<file path="config.mk">
export PLATFORM = ihp-sg13g2
export DESIGN_NAME = uart_tx_arbiter
export DESIGN_NICKNAME = d
export VERILOG_FILES = /design/src/rtl/uart_tx_arbiter.sv
export SDC_FILE = /design/constraint.sdc
export NUM_CORES = 1
export LEC_CHECK = 0
export BUFFER_PORTS_ARGS = -buffer_cell sg13g2_buf_2
export CORE_MARGIN = 20
export CORE_UTILIZATION = 45
export CTS_CLUSTER_DIAMETER = 60
export CTS_CLUSTER_SIZE = 6
export DETAILED_ROUTE_END_ITERATION = 12
export HOLD_SLACK_MARGIN = 0.12
export MAX_ROUTING_LAYER = Metal4
export PLACE_DENSITY = 0.75
export SETUP_SLACK_MARGIN = 0.3
export SLEW_MARGIN = 5
export SYNTH_ARGS = -nofsm -noshare
export SYNTH_HDL_FRONTEND = slang
export SYNTH_SLANG_ARGS = --single-unit
</file>
<file path="constraint.sdc">
create_clock -name i_clk -period 1.46 [get_ports i_clk]
set_clock_uncertainty 0.05 [all_clocks]
set_input_delay 0.146 -clock i_clk [delete_from_list [all_inputs] [get_ports i_clk]]
set_output_delay 0.146 -clock i_clk [all_outputs]
set_load 0.05 [all_outputs]
</file>
<file path="src/rtl/uart_tx_arbiter.sv">
// Round-robin arbiter sharing one UART TX between N_REQ byte sources; grant is held per frame.
// Optional watchdog abort is compiled in with `UART_TX_ARBITER_WATCHDOG_EN.
module uart_tx_arbiter #(
  parameter int unsigned NB_DATA    = 8,
  parameter int unsigned N_REQ      = 4,
  parameter int unsigned NB_TIMEOUT = 16
) (
  input  logic                     i_clk,
  input  logic                     i_rst,
  input  logic [N_REQ-1:0]         i_req_valid,
  input  logic [N_REQ*NB_DATA-1:0] i_req_data,
  input  logic [N_REQ-1:0]         i_req_last,
  output logic [N_REQ-1:0]         o_req_ready,
  output logic [N_REQ-1:0]         o_grant,
  input  logic                     i_done_tx,
  output logic                     o_tx_start,
  output logic [NB_DATA-1:0]       o_tx_data,
  output logic                     o_busy,
  output logic                     o_timeout
);

  localparam int unsigned PTR_W = (N_REQ > 1) ? $clog2(N_REQ) : 1;

  if (N_REQ < 2 || N_REQ > 8 || NB_TIMEOUT < 2) begin : g_bad_cfg
    $error("uart_tx_arbiter: unsupported N_REQ or NB_TIMEOUT");
  end

  typedef enum logic [1:0] {S_IDLE, S_LOAD, S_SEND, S_WAIT} state_e;

  state_e               state_q;
  logic [N_REQ-1:0]     grant_q;
  logic [PTR_W-1:0]     gidx_q;
  logic [PTR_W-1:0]     ptr_q;
  logic [NB_DATA-1:0]   tx_data_q;
  logic                 last_q;
  logic                 tx_start_q;
  logic                 busy_q;
  logic                 done_prev_q;

  logic                 pick_vld_d;
  logic [PTR_W-1:0]     pick_idx_d;
  logic [NB_DATA-1:0]   req_bytes_c [N_REQ];
  logic                 gnt_valid_c;
  logic                 done_rise_c;
  logic                 wdg_fire_c;

  for (genvar k = 0; k < N_REQ; k++) begin : g_unpack
    assign req_bytes_c[k] = i_req_data[k*NB_DATA +: NB_DATA];
  end

  assign gnt_valid_c = i_req_valid[gidx_q];
  assign done_rise_c = i_done_tx & ~done_prev_q;

  // Ready is the only combinational output: owner's valid while the byte slot is open.
  assign o_req_ready = (state_q == S_LOAD) ? (grant_q & i_req_valid) : '0;

  assign o_grant    = grant_q;
  assign o_tx_start = tx_start_q;
  assign o_tx_data  = tx_data_q;
  assign o_busy     = busy_q;

  // First valid requester after ptr, wrapping.
  always_comb begin
    int unsigned idx;
    pick_vld_d = 1'b0;
    pick_idx_d = '0;
    idx        = 0;
    for (int unsigned i = 1; i <= N_REQ; i++) begin
      idx = (32'(ptr_q) + i) % N_REQ;
      if (!pick_vld_d && i_req_valid[PTR_W'(idx)]) begin
        pick_vld_d = 1'b1;
        pick_idx_d = PTR_W'(idx);
      end
    end
  end

  always_ff @(posedge i_clk) begin
    if (!i_rst) begin
      state_q     <= S_IDLE;
      grant_q     <= '0;
      gidx_q      <= '0;
      ptr_q       <= PTR_W'(N_REQ - 1);
      tx_data_q   <= '0;
      last_q      <= 1'b0;
      tx_start_q  <= 1'b0;
      busy_q      <= 1'b0;
      done_prev_q <= 1'b0;
    end else begin
      done_prev_q <= i_done_tx;
      tx_start_q  <= 1'b0;
      if (wdg_fire_c) begin
        ptr_q   <= gidx_q;
        grant_q <= '0;
        busy_q  <= 1'b0;
        state_q <= S_IDLE;
      end else begin
        unique case (state_q)
          S_IDLE: begin
            if (pick_vld_d) begin
              gidx_q  <= pick_idx_d;
              grant_q <= N_REQ'(1) << pick_idx_d;
              busy_q  <= 1'b1;
              state_q <= S_LOAD;
            end
          end
          S_LOAD: begin
            if (gnt_valid_c) begin
              tx_data_q  <= req_bytes_c[gidx_q];
              last_q     <= i_req_last[gidx_q];
              tx_start_q <= 1'b1;
              state_q    <= S_SEND;
            end
          end
          S_SEND: state_q <= S_WAIT;
          S_WAIT: begin
            if (done_rise_c) begin
              if (last_q) begin
                ptr_q   <= gidx_q;
                grant_q <= '0;
                busy_q  <= 1'b0;
                state_q <= S_IDLE;
              end else begin
                state_q <= S_LOAD;
              end
            end
          end
          default: state_q <= S_IDLE;
        endcase
      end
    end
  end

`ifdef UART_TX_ARBITER_WATCHDOG_EN
  localparam logic [NB_TIMEOUT-1:0] WDG_MAX = '1;

  logic [NB_TIMEOUT-1:0] wdg_cnt_q;
  logic                  in_frame_q;
  logic                  timeout_q;
  logic                  wdg_leave_c;
  logic                  wdg_count_c;

  // Any state change at this edge restarts the count in the new state.
  assign wdg_leave_c = (state_q == S_IDLE) || (state_q == S_SEND) ||
                       ((state_q == S_LOAD) && gnt_valid_c) ||
                       ((state_q == S_WAIT) && done_rise_c);
  assign wdg_count_c = (state_q == S_WAIT) || ((state_q == S_LOAD) && in_frame_q);
  assign wdg_fire_c  = wdg_count_c && !wdg_leave_c &&
                       (wdg_cnt_q == WDG_MAX - NB_TIMEOUT'(1));
  assign o_timeout   = timeout_q;

  always_ff @(posedge i_clk) begin
    if (!i_rst) begin
      wdg_cnt_q  <= '0;
      in_frame_q <= 1'b0;
      timeout_q  <= 1'b0;
    end else begin
      timeout_q <= wdg_fire_c;
      if (wdg_fire_c || wdg_leave_c) begin
        wdg_cnt_q <= '0;
      end else if (wdg_count_c) begin
        wdg_cnt_q <= wdg_cnt_q + NB_TIMEOUT'(1);
      end
      if (wdg_fire_c || (state_q == S_IDLE)) begin
        in_frame_q <= 1'b0;
      end else if ((state_q == S_WAIT) && done_rise_c && !last_q) begin
        in_frame_q <= 1'b1;
      end
    end
  end
`else
  assign wdg_fire_c = 1'b0;
  assign o_timeout  = 1'b0;
`endif

endmodule
</file>
==> metrics.txt, run 1 <==
Post-DRT Antenna Nets 0; GRT Resource Usage Total 9.11%; final worst path period need 1090 ps; Metal4 Resource Use GR 0.115%; vias in the first global route 1270; clock buffer count from CTS 5; Layout Nets 266; Slew Limit Fails 0; CP max FO 8; max_cap viols 0; placed insts 210; filler cell count 267; largest net degree at the start of global routing 9; count of final setup violators 0; Max stage delay cell, worst path dfrbpq_1; final wirelength 6010 um; port bufs 60; CTS sink count 22; Metal3 track demand over resource 9.42%; wire per inst 27.0 um; via count 1251; Syn Area/Cell 18.4 sq um; most numerous cell in the Yosys netlist dfrbpq_1; Metal2 usage 17.7%; H-tree depth 2; Initial Util 48.7%; CP Capture Type flop; Worst Tran Pin Value 411 ps; CTS max path bufs 2; critical-path cell list nand2_1 -> a21o_1 -> a221oi_1 -> a21oi_1; Synthesis Warnings 1; worst hold slack 215 ps; CTS tree built; initial antenna violation count 0; grt total ovfl 0; final worst-path cycle share 74.7%; Hold Path Class primary input to flop; PD cells 451 nW/um^2; placer congestion estimate 0.672; die height 113 um; die area 12800 sq um; drt pass-1 iters 4; later-pin clock latency in the skew report 190 ps; Slew HR 83.6%; peak supply drop 0.00383 V; Cells after Synth 131; Setup TNS Final 0 ps; Rows 18; WP data arrival 1100 ps; Via density 5.61; synthesized area 2420 sq um; Metal2 wire length 3540 um; synth cell count leaders 22 x dfrbpq_1, 14 x a21oi_1, 14 x nand2_1; I/O pin cnt 62; final hold vios 0; Yosys reg bits 22; Area Growth Syn to Fin 34.2%; Metal3 WL 2300 um; GR peak layer Metal2; Ant. Diodes 0; leakage 123 nW; CTS root buffer buf_4; Synth top area share 44.6%; Synth area leader dfrbpq_1; Max Fclk 917 MHz; Initial DRC Count 96; WL Metal4 171 um; share of layout cells above drive strength 1 32.3%; DRC errors left 0; CP Launch Type flop; status complete, no violations; first-pass GRT wire length 8850 um; crit-path max cell delay 280 ps; critical path data required time 1470 ps; Netlist cell types 28; RSZ-0062 raised after global routing false; Final HPWL DP 5100 um; CP Class flop to flop; n_taps 0; Die X 113 um; top cells by area, synth dfrbpq_1 45%, mux4_1 16%, a21oi_1 5.3%; register area share after synthesis 44.6%; max-fanout violation count 0; core area 4960 sq um; clock transition at the registers of the reported paths 50 ps; Non-Filler Instances 223; prevailing post-synth register cell dfrbpq_1
## stage by stage
step / total power, mW / cell area [sq um] / setup slack, ps / utilization [%]
2_1_floorplan: 1.11 / 2570 / 452 / -
3_3_place_gp: 1.19 / 3040 / 311 / 61.3
6_report: 1.46 / 3240 / 370 / 65.3
3_5_place_dp: 1.19 / 3040 / 278 / 61.3
4_1_cts: 1.46 / 3180 / 327 / 64.1
5_1_grt: 1.52 / 3240 / 301 / 65.3
## per-layer routing
layer	up-vias	share of wire [%]
Metal3	39	38
Metal2	545	59
Metal1	667	-
Metal4	0	2.8
Metal5	-	0
## report_power, final
part           switching (mW)  total (mW)  internal [mW]
combinational           0.168       0.317          0.149
clock                   0.132       0.263          0.130
sequential             0.0213       0.883          0.862
## logic make-up after synthesis
group                  Yosys count  share of synthesized area (%)
other                            2                          0.601
AOI/OAI and AO/OA               28                           11.3
and+or+nand+nor                 55                           21.0
buffers and inverters           13                           6.01
DFF                             22                           44.6
muxes                           11                           16.5
## cell usage in the layout (no fill, tap or decap)
cell type / count
nor2_1: 5
a21oi_1: 14
o21ai_1: 9
buf_8: 1
buf_2: 59
nor4_1: 1
dfrbpq_2: 1
nor2b_1: 2
a22oi_1: 1
inv_1: 5
or3_1: 1
tiehi: 22
and3_1: 4
nand2b_1: 2
mux2_1: 1
tielo: 1
buf_4: 8
a21o_1: 3
a221oi_1: 1
buf_1: 8
nand3_1: 11
nand3b_1: 2
and4_1: 1
dfrbpq_1: 21
nand2_1: 14
nand4_1: 5
and2_1: 3
nor2b_2: 2
dlygate4sd3_1: 3
or2_1: 1
mux4_1: 10
nand2_2: 1
## cell type report
cell class              instances  area, sq um  area share (%)
multi-input cells              94         1190            36.6
flip-flops and latches         22         1080            33.3
repair buffers                 74          709            21.9
tie cells                      23          167            5.15
clock buffers                   5         72.6            2.24
inverters                       3         16.3           0.504
clock inverters                 2         10.9           0.336
## critical path, delay by kind of cell (launching register included)
| family | cells | cell delay [ps] |
|---|---|---|
| compound gates | 3 | 520 |
| simple gates | 1 | 120 |
| flops | 1 | 280 |
## worst paths after layout
kind	from	cells past startpoint	slack [ps]	to
max reg2reg	ptr_q[1]	4	370	gidx_q[0]
min reg2reg	o_tx_data[1]	2	250	o_tx_data[1]
max	ptr_q[1]	4	370	gidx_q[0]
min	i_req_valid[2]	3	220	o_grant[0]
## sequential cells by signal (all words and copies together), names as in the netlist
register	flops
ptr_q	2
gidx_q	2
last_q	1
state_q	2
o_busy	1
o_grant	4
o_tx_start	1
done_prev_q	1
o_tx_data	8
## what timing repair did
| action | CTS | global route |
|---|---|---|
| setup buffers | 0 | 3 |
| hold buffers | 3 | 0 |
| resized for setup | 2 | 8 |
| setup endpoints to repair | 9 | 11 |
| pin swaps | 0 | 1 |
| endpoints found under the hold margin | 3 | 0 |
Note: power is estimated with default switching activity, not from simulation.
==> run 2: changes to the inputs <==
--- a/config.mk
+++ b/config.mk
@@ -13,7 +13,7 @@
 export DETAILED_ROUTE_END_ITERATION = 12
 export HOLD_SLACK_MARGIN = 0.12
 export MAX_ROUTING_LAYER = Metal4
-export PLACE_DENSITY = 0.75
+export PLACE_DENSITY = 0.78
 export SETUP_SLACK_MARGIN = 0.3
 export SLEW_MARGIN = 5
 export SYNTH_ARGS = -nofsm -noshare
==> constraint.sdc (replaced) <==
create_clock -name i_clk -period 1 [get_ports i_clk]
set_clock_uncertainty 0.05 [all_clocks]
set_input_delay 0.1 -clock i_clk [delete_from_list [all_inputs] [get_ports i_clk]]
set_output_delay 0.1 -clock i_clk [all_outputs]
set_load 0.05 [all_outputs]
==> run 2 against run 1 <==
Sequential share of layout area fell by 4.6 points. Total power rose by 61%. First-iteration DRC count rose by 51%. Die area did not move. Critical path type unchanged. Non-clock buffer count rose by 14. Largest power group unchanged. Combinational power rose by 100%. Hold slack got worse by 87 ps. The run now ends with setup timing unresolved.
==> metrics.txt, run 2 (same netlist as run 1, synthesis figures left out) <==
status finished with violations (was complete, no violations); violated checks setup timing; I/O pin cnt 62 (unchanged); max-fanout violation count 0 (unchanged); first-pass GRT wire length 9700 um (was 8850 um); Hold Path End o_grant[3] (was o_grant[0]); RSZ-0062 raised after global routing true (was false); max FFs per register 8 (unchanged); Layout Nets 280 (was 266); final hold vios 0 (unchanged); Via density 6.03 (was 5.61); WP data arrival 1060 ps (was 1100 ps); vias in the first global route 1404 (was 1270); die height 113 um (unchanged); commonest non-fill, non-tap cell in the layout buf_2 (unchanged); CTS sink count 22 (unchanged); CTS Hold Bufs 2 (was 3); wire per inst 30.5 um (was 27.0 um); R2R setup slack -60 ps (was 370 ps); PD cells 617 nW/um^2 (was 451 nW/um^2); GRT Resource Usage Total 10.1% (was 9.11%); n_taps 0 (unchanged); Worst Tran Pin Value 266 ps (was 411 ps); port bufs 60 (unchanged); via count 1436 (was 1251); critical hold path startpoint i_rst (was i_req_valid[2]); final worst path period need 1060 ps (was 1090 ps); critical path data required time 1010 ps (was 1470 ps); Slew Limit Fails 0 (unchanged); later-pin clock latency in the skew report 200 ps (was 190 ps); Rows 18 (unchanged); CTS max path bufs 2 (unchanged); Slew HR 89.4% (was 83.6%); largest net degree at the start of global routing 9 (unchanged); Ant. Diodes 0 (unchanged); die area 12800 sq um (unchanged); Initial DRC Count 145 (was 96); max_cap viols 0 (unchanged); clock transition at the registers of the reported paths 50 ps (about the same); placed insts 215 (was 210); Die X 113 um (unchanged); worst setup margin -58.5 ps (was 370 ps); CTS root buffer buf_4 (unchanged); placer congestion estimate 0.609 (was 0.672); leakage 113 nW (was 123 nW); count of final setup violators 2 (was 0); CP max FO 4 (was 8); core area 4960 sq um (unchanged); CP Launch Type flop (unchanged); drt pass-1 iters 4 (unchanged); DRC errors left 0 (unchanged); Non-Filler Instances 238 (was 223); grt total ovfl 0 (unchanged); CTS tree built (unchanged); Initial Util 48.7% (unchanged); commonest non-fill, non-tap cells in the layout 48 x buf_2, 22 x tiehi, 21 x buf_8 (was 59 x buf_2, 22 x tiehi, 21 x dfrbpq_1); Post-DRT Antenna Nets 0 (unchanged); Reg2Reg Launch Point state_q[1] (was ptr_q[1]); CP Capture Type flop (unchanged); initial antenna violation count 0 (unchanged); total power 2.36 mW (was 1.46 mW); clock buffer count from CTS 5 (unchanged); reg2reg path depth 4 (unchanged); Layout Utilization 77.1% (was 65.3%); CP Class flop to flop (unchanged); Area Growth Syn to Fin 58.4% (was 34.2%); Final HPWL DP 5260 um (was 5100 um); share of layout cells above drive strength 1 51.7% (was 32.3%); final worst-path cycle share 106% (was 74.7%); H-tree depth 2 (unchanged); final wirelength 7250 um (was 6010 um); peak supply drop 0.0110 V (was 0.00383 V); RR Endpoint o_grant[2] (was gidx_q[0]); Max Fclk 945 MHz (was 917 MHz); Hold Path Class primary input to flop (unchanged); Hold Crit Depth 3 (unchanged)
==> run 2: critical path, stage by stage, from the launching register on <==
cell,delay [ps]
dfrbpq_2,210
nor2_2,130
nor2b_2,160
nand4_1,210
o21ai_1,170
==> run 2: power breakdown <==
group          total, mW  switching (mW)  internal, mW
logic              0.639           0.300         0.339
clock network      0.413           0.212         0.202
registers           1.31          0.0399          1.27
==> run 2: timing repair <==
action / in CTS / in global routing
resized for setup: 24 / 53
setup buffers: 9 / 4
endpoints found under the hold margin: 3 / 1
endpoints found under the setup margin: 34 / 38
pin swaps: 8 / 25
==> run 2: metal layers <==
| layer | wire (um) | share of wire, % | global-route usage [%] |
|---|---|---|---|
| Metal3 | 2460 | 34 | 8.96 |
| Metal2 | 4430 | 61 | 21.4 |
| Metal5 | 0 | 0 | - |
| Metal4 | 360 | 5.0 | 0.267 |
==> run 2: area by class of cell <==
class / instances / area (sq um)
Clock buffer: 6 / 79.8
Sequential cell: 22 / 1100
Tie cell: 23 / 167
Fill cell: 190 / 1140
Multi-Input combinational cell: 94 / 1310
Clock inverter: 2 / 10.9
Timing Repair Buffer: 88 / 1150
Inverter: 3 / 16.3
==> run 2: per-stage QoR <==
stage / area (sq um) / hold WS (ps) / TNS, ps / setup slack, ps
floorplan: 2630 / 137 / 0 / 1.51
global placement: 3180 / 209 / 0 / 56.1
detailed placement: 3180 / 217 / -1.15 / -1.15
CTS: 3510 / 112 / 0 / 15.7
global route: 3830 / 127 / -501 / -146
finish: 3830 / 129 / -74.3 / -58.5
==> run 2: how the worst max path moves through the flow <==
| stage | start | end | slack [ps] | cells past startpoint |
|---|---|---|---|---|
| after floorplan | gidx_q[0] | state_q[0] | 2 | 6 |
| after global placement | i_req_valid[3] | o_tx_data[3] | 60 | 5 |
| after detailed placement | i_req_valid[3] | o_grant[0] | -1 | 5 |
| after CTS | state_q[0] | o_req_ready[0] | 20 | 3 |
| after global routing | state_q[1] | o_grant[2] | -150 | 4 |
| final | state_q[1] | o_grant[2] | -60 | 4 |
==> run 3: changes to the inputs <==
--- a/config.mk
+++ b/config.mk
@@ -15,7 +15,6 @@
 export MAX_ROUTING_LAYER = Metal4
 export PLACE_DENSITY = 0.78
 export SETUP_SLACK_MARGIN = 0.3
-export SLEW_MARGIN = 5
 export SYNTH_ARGS = -nofsm -noshare
 export SYNTH_HDL_FRONTEND = slang
 export SYNTH_SLANG_ARGS = --single-unit
==> constraint.sdc (replaced) <==
create_clock -name i_clk -period 1 [get_ports i_clk]
set_clock_uncertainty 0.05 [all_clocks]
set_input_delay 0.1 -clock i_clk [delete_from_list [all_inputs] [get_ports i_clk]]
set_output_delay 0.1 -clock i_clk [all_outputs]
set_load 0.1 [all_outputs]
==> run 3 against run 2 <==
The flow still finishes with violations (setup timing). Global-route usage increased by 0.38 points. Core utilization increased by 5.4 points. Worst setup slack improved by 4.7 ps. Critical path depth increased by 1.
==> metrics.txt, run 3 (same netlist as run 1, synthesis figures left out) <==
vias in the first global route 1423 (was 1404); Max stage delay cell, worst path mux4_1 (was dfrbpq_2); share of layout cells above drive strength 1 52.6% (was 51.7%); commonest non-fill, non-tap cells in the layout 52 x buf_2, 22 x buf_1, 22 x tiehi, 22 x buf_8, 18 x dfrbpq_2 (was 48 x buf_2, 22 x tiehi, 21 x buf_8); max-fanout violation count 0 (unchanged); Ant. Diodes 0 (unchanged); Initial DRC Count 211 (was 145); die height 113 um (unchanged); total power 2.54 mW (was 2.36 mW); CP max FO 8 (was 4); RSZ-0062 raised after global routing true (unchanged); Metal2 wire length 4620 um (was 4430 um); H-tree depth 2 (unchanged); max FFs per register 8 (unchanged); register area 1110 sq um (was 1100 sq um); Slew HR 89.9% (was 89.4%); largest net degree at the start of global routing 9 (unchanged); CP Capture Type flop (unchanged); final hold vios 0 (unchanged); PD cells 621 nW/um^2 (was 617 nW/um^2); initial antenna violation count 0 (unchanged); final worst path period need 1050 ps (was 1060 ps); n_taps 0 (unchanged); CTS tree built (unchanged); CP Class flop to flop (unchanged); Final HPWL DP 5150 um (was 5260 um); Layout Nets 295 (was 280); CTS max path bufs 2 (unchanged); Hold Path Class primary input to flop (unchanged); later-pin clock latency in the skew report 190 ps (was 200 ps); critical-path cell list buf_8 -> buf_16 -> mux4_1 -> nand3_1 -> a21oi_1 (was nor2_2 -> nor2b_2 -> nand4_1 -> o21ai_1); Setup TNS Final -151 ps (was -74.3 ps); peak supply drop 0.00566 V (was 0.0110 V); placer congestion estimate 0.602 (was 0.609); CP Launch Type flop (unchanged); crit-path max cell delay 230 ps (was 210 ps); Worst Tran Pin Value 253 ps (was 266 ps); Post-DRT Antenna Nets 0 (unchanged); final wirelength 8160 um (was 7250 um); commonest non-fill, non-tap cell in the layout buf_2 (unchanged); core area 4960 sq um (unchanged); WL Metal4 609 um (was 360 um); Area after DPL 3320 sq um (was 3180 sq um); count of final setup violators 11 (was 2); leakage 104 nW (was 113 nW); Slew Limit Fails 0 (unchanged); wire per inst 32.2 um (was 30.5 um); I/O pin cnt 62 (unchanged); DRC errors left 0 (unchanged); Initial Util 48.7% (unchanged); Die X 113 um (unchanged); Multi-input gate area 1290 sq um (was 1310 sq um); WP data arrival 1070 ps (was 1060 ps); via count 1596 (was 1436); critical path data required time 1010 ps (about the same); drt pass-1 iters 4 (unchanged); first-pass GRT wire length 10200 um (was 9700 um); grt total ovfl 0 (unchanged); clock transition at the registers of the reported paths 60 ps (was 50 ps); max_cap viols 0 (unchanged); Rows 18 (unchanged); Via density 6.31 (was 6.03); violated checks setup timing (unchanged); CTS root buffer buf_4 (unchanged); status finished with violations (unchanged); final worst-path cycle share 105% (was 106%); Metal3 WL 2930 um (was 2460 um); Final Cell Area 4100 sq um (was 3830 sq um); port bufs 60 (unchanged); worst setup margin -53.8 ps (was -58.5 ps); clock buffer count from CTS 5 (unchanged); CTS sink count 22 (unchanged); Area Growth Syn to Fin 69.4% (was 58.4%); GRT Resource Usage Total 10.4% (was 10.1%); die area 12800 sq um (unchanged); Max Fclk 949 MHz (was 945 MHz); filler cell count 160 (was 190)
-- run 3: final cells by class --
class / count / area share [%]
Tie cell: 23 / 4.08
Clock buffer: 6 / 1.95
Timing Repair Buffer: 103 / 34.6
Inverter: 3 / 0.399
Multi-Input combinational cell: 94 / 31.6
Sequential cell: 22 / 27.1
Clock inverter: 2 / 0.266
-- run 3: critical path, delay by kind of cell (launching register included) --
| family | cells | cell delay (ps) |
|---|---|---|
| buffers and inverters | 2 | 170 |
| DFF | 1 | 220 |
| muxes | 1 | 230 |
| AOI/OAI and AO/OA | 1 | 120 |
| and+or+nand+nor | 1 | 150 |
-- run 3: power by group --
group | internal [mW] | switching (mW)
logic | 0.391 | 0.408
registers | 1.27 | 0.0437
clock network | 0.202 | 0.227
total | 1.86 | 0.679
-- run 3: repair_timing --
item,in CTS,in global routing
resized for setup,52,27
pin swaps,20,14
setup buffers,13,17
endpoints found under the setup margin,39,33
hold endpoints to repair,3,0
hold buffers,2,0
-- run 3: path summary, 6_finish.rpt --
kind         depth (start not counted)  slack [ps]      endpoint    startpoint
max                                  5         -50  o_tx_data[0]     gidx_q[0]
min reg2reg                          2         270  o_tx_data[1]  o_tx_data[1]
max reg2reg                          5         -50  o_tx_data[0]     gidx_q[0]
min                                  3         150  o_tx_data[4]         i_rst
-- run 3: per-stage QoR --
stage          cells  hold WS [ps]  util [%]  worst slack, ps
2_1_floorplan    152           137         -             1.51
3_3_place_gp     213           208      67.0             23.3
3_5_place_dp     213           212      67.0            -31.2
4_1_cts          236           125      77.3             25.4
5_1_grt          253           160      82.5            -74.6
6_report         253           147      82.5            -53.8
-- run 3: layer usage --
metal / up-vias / global-route usage [%] / part of all wire [%]
Metal4: 0 / 0.191 / 7.5
Metal3: 102 / 9.47 / 36
Metal1: 723 / - / -
Metal5: - / - / 0
Metal2: 771 / 22.0 / 57
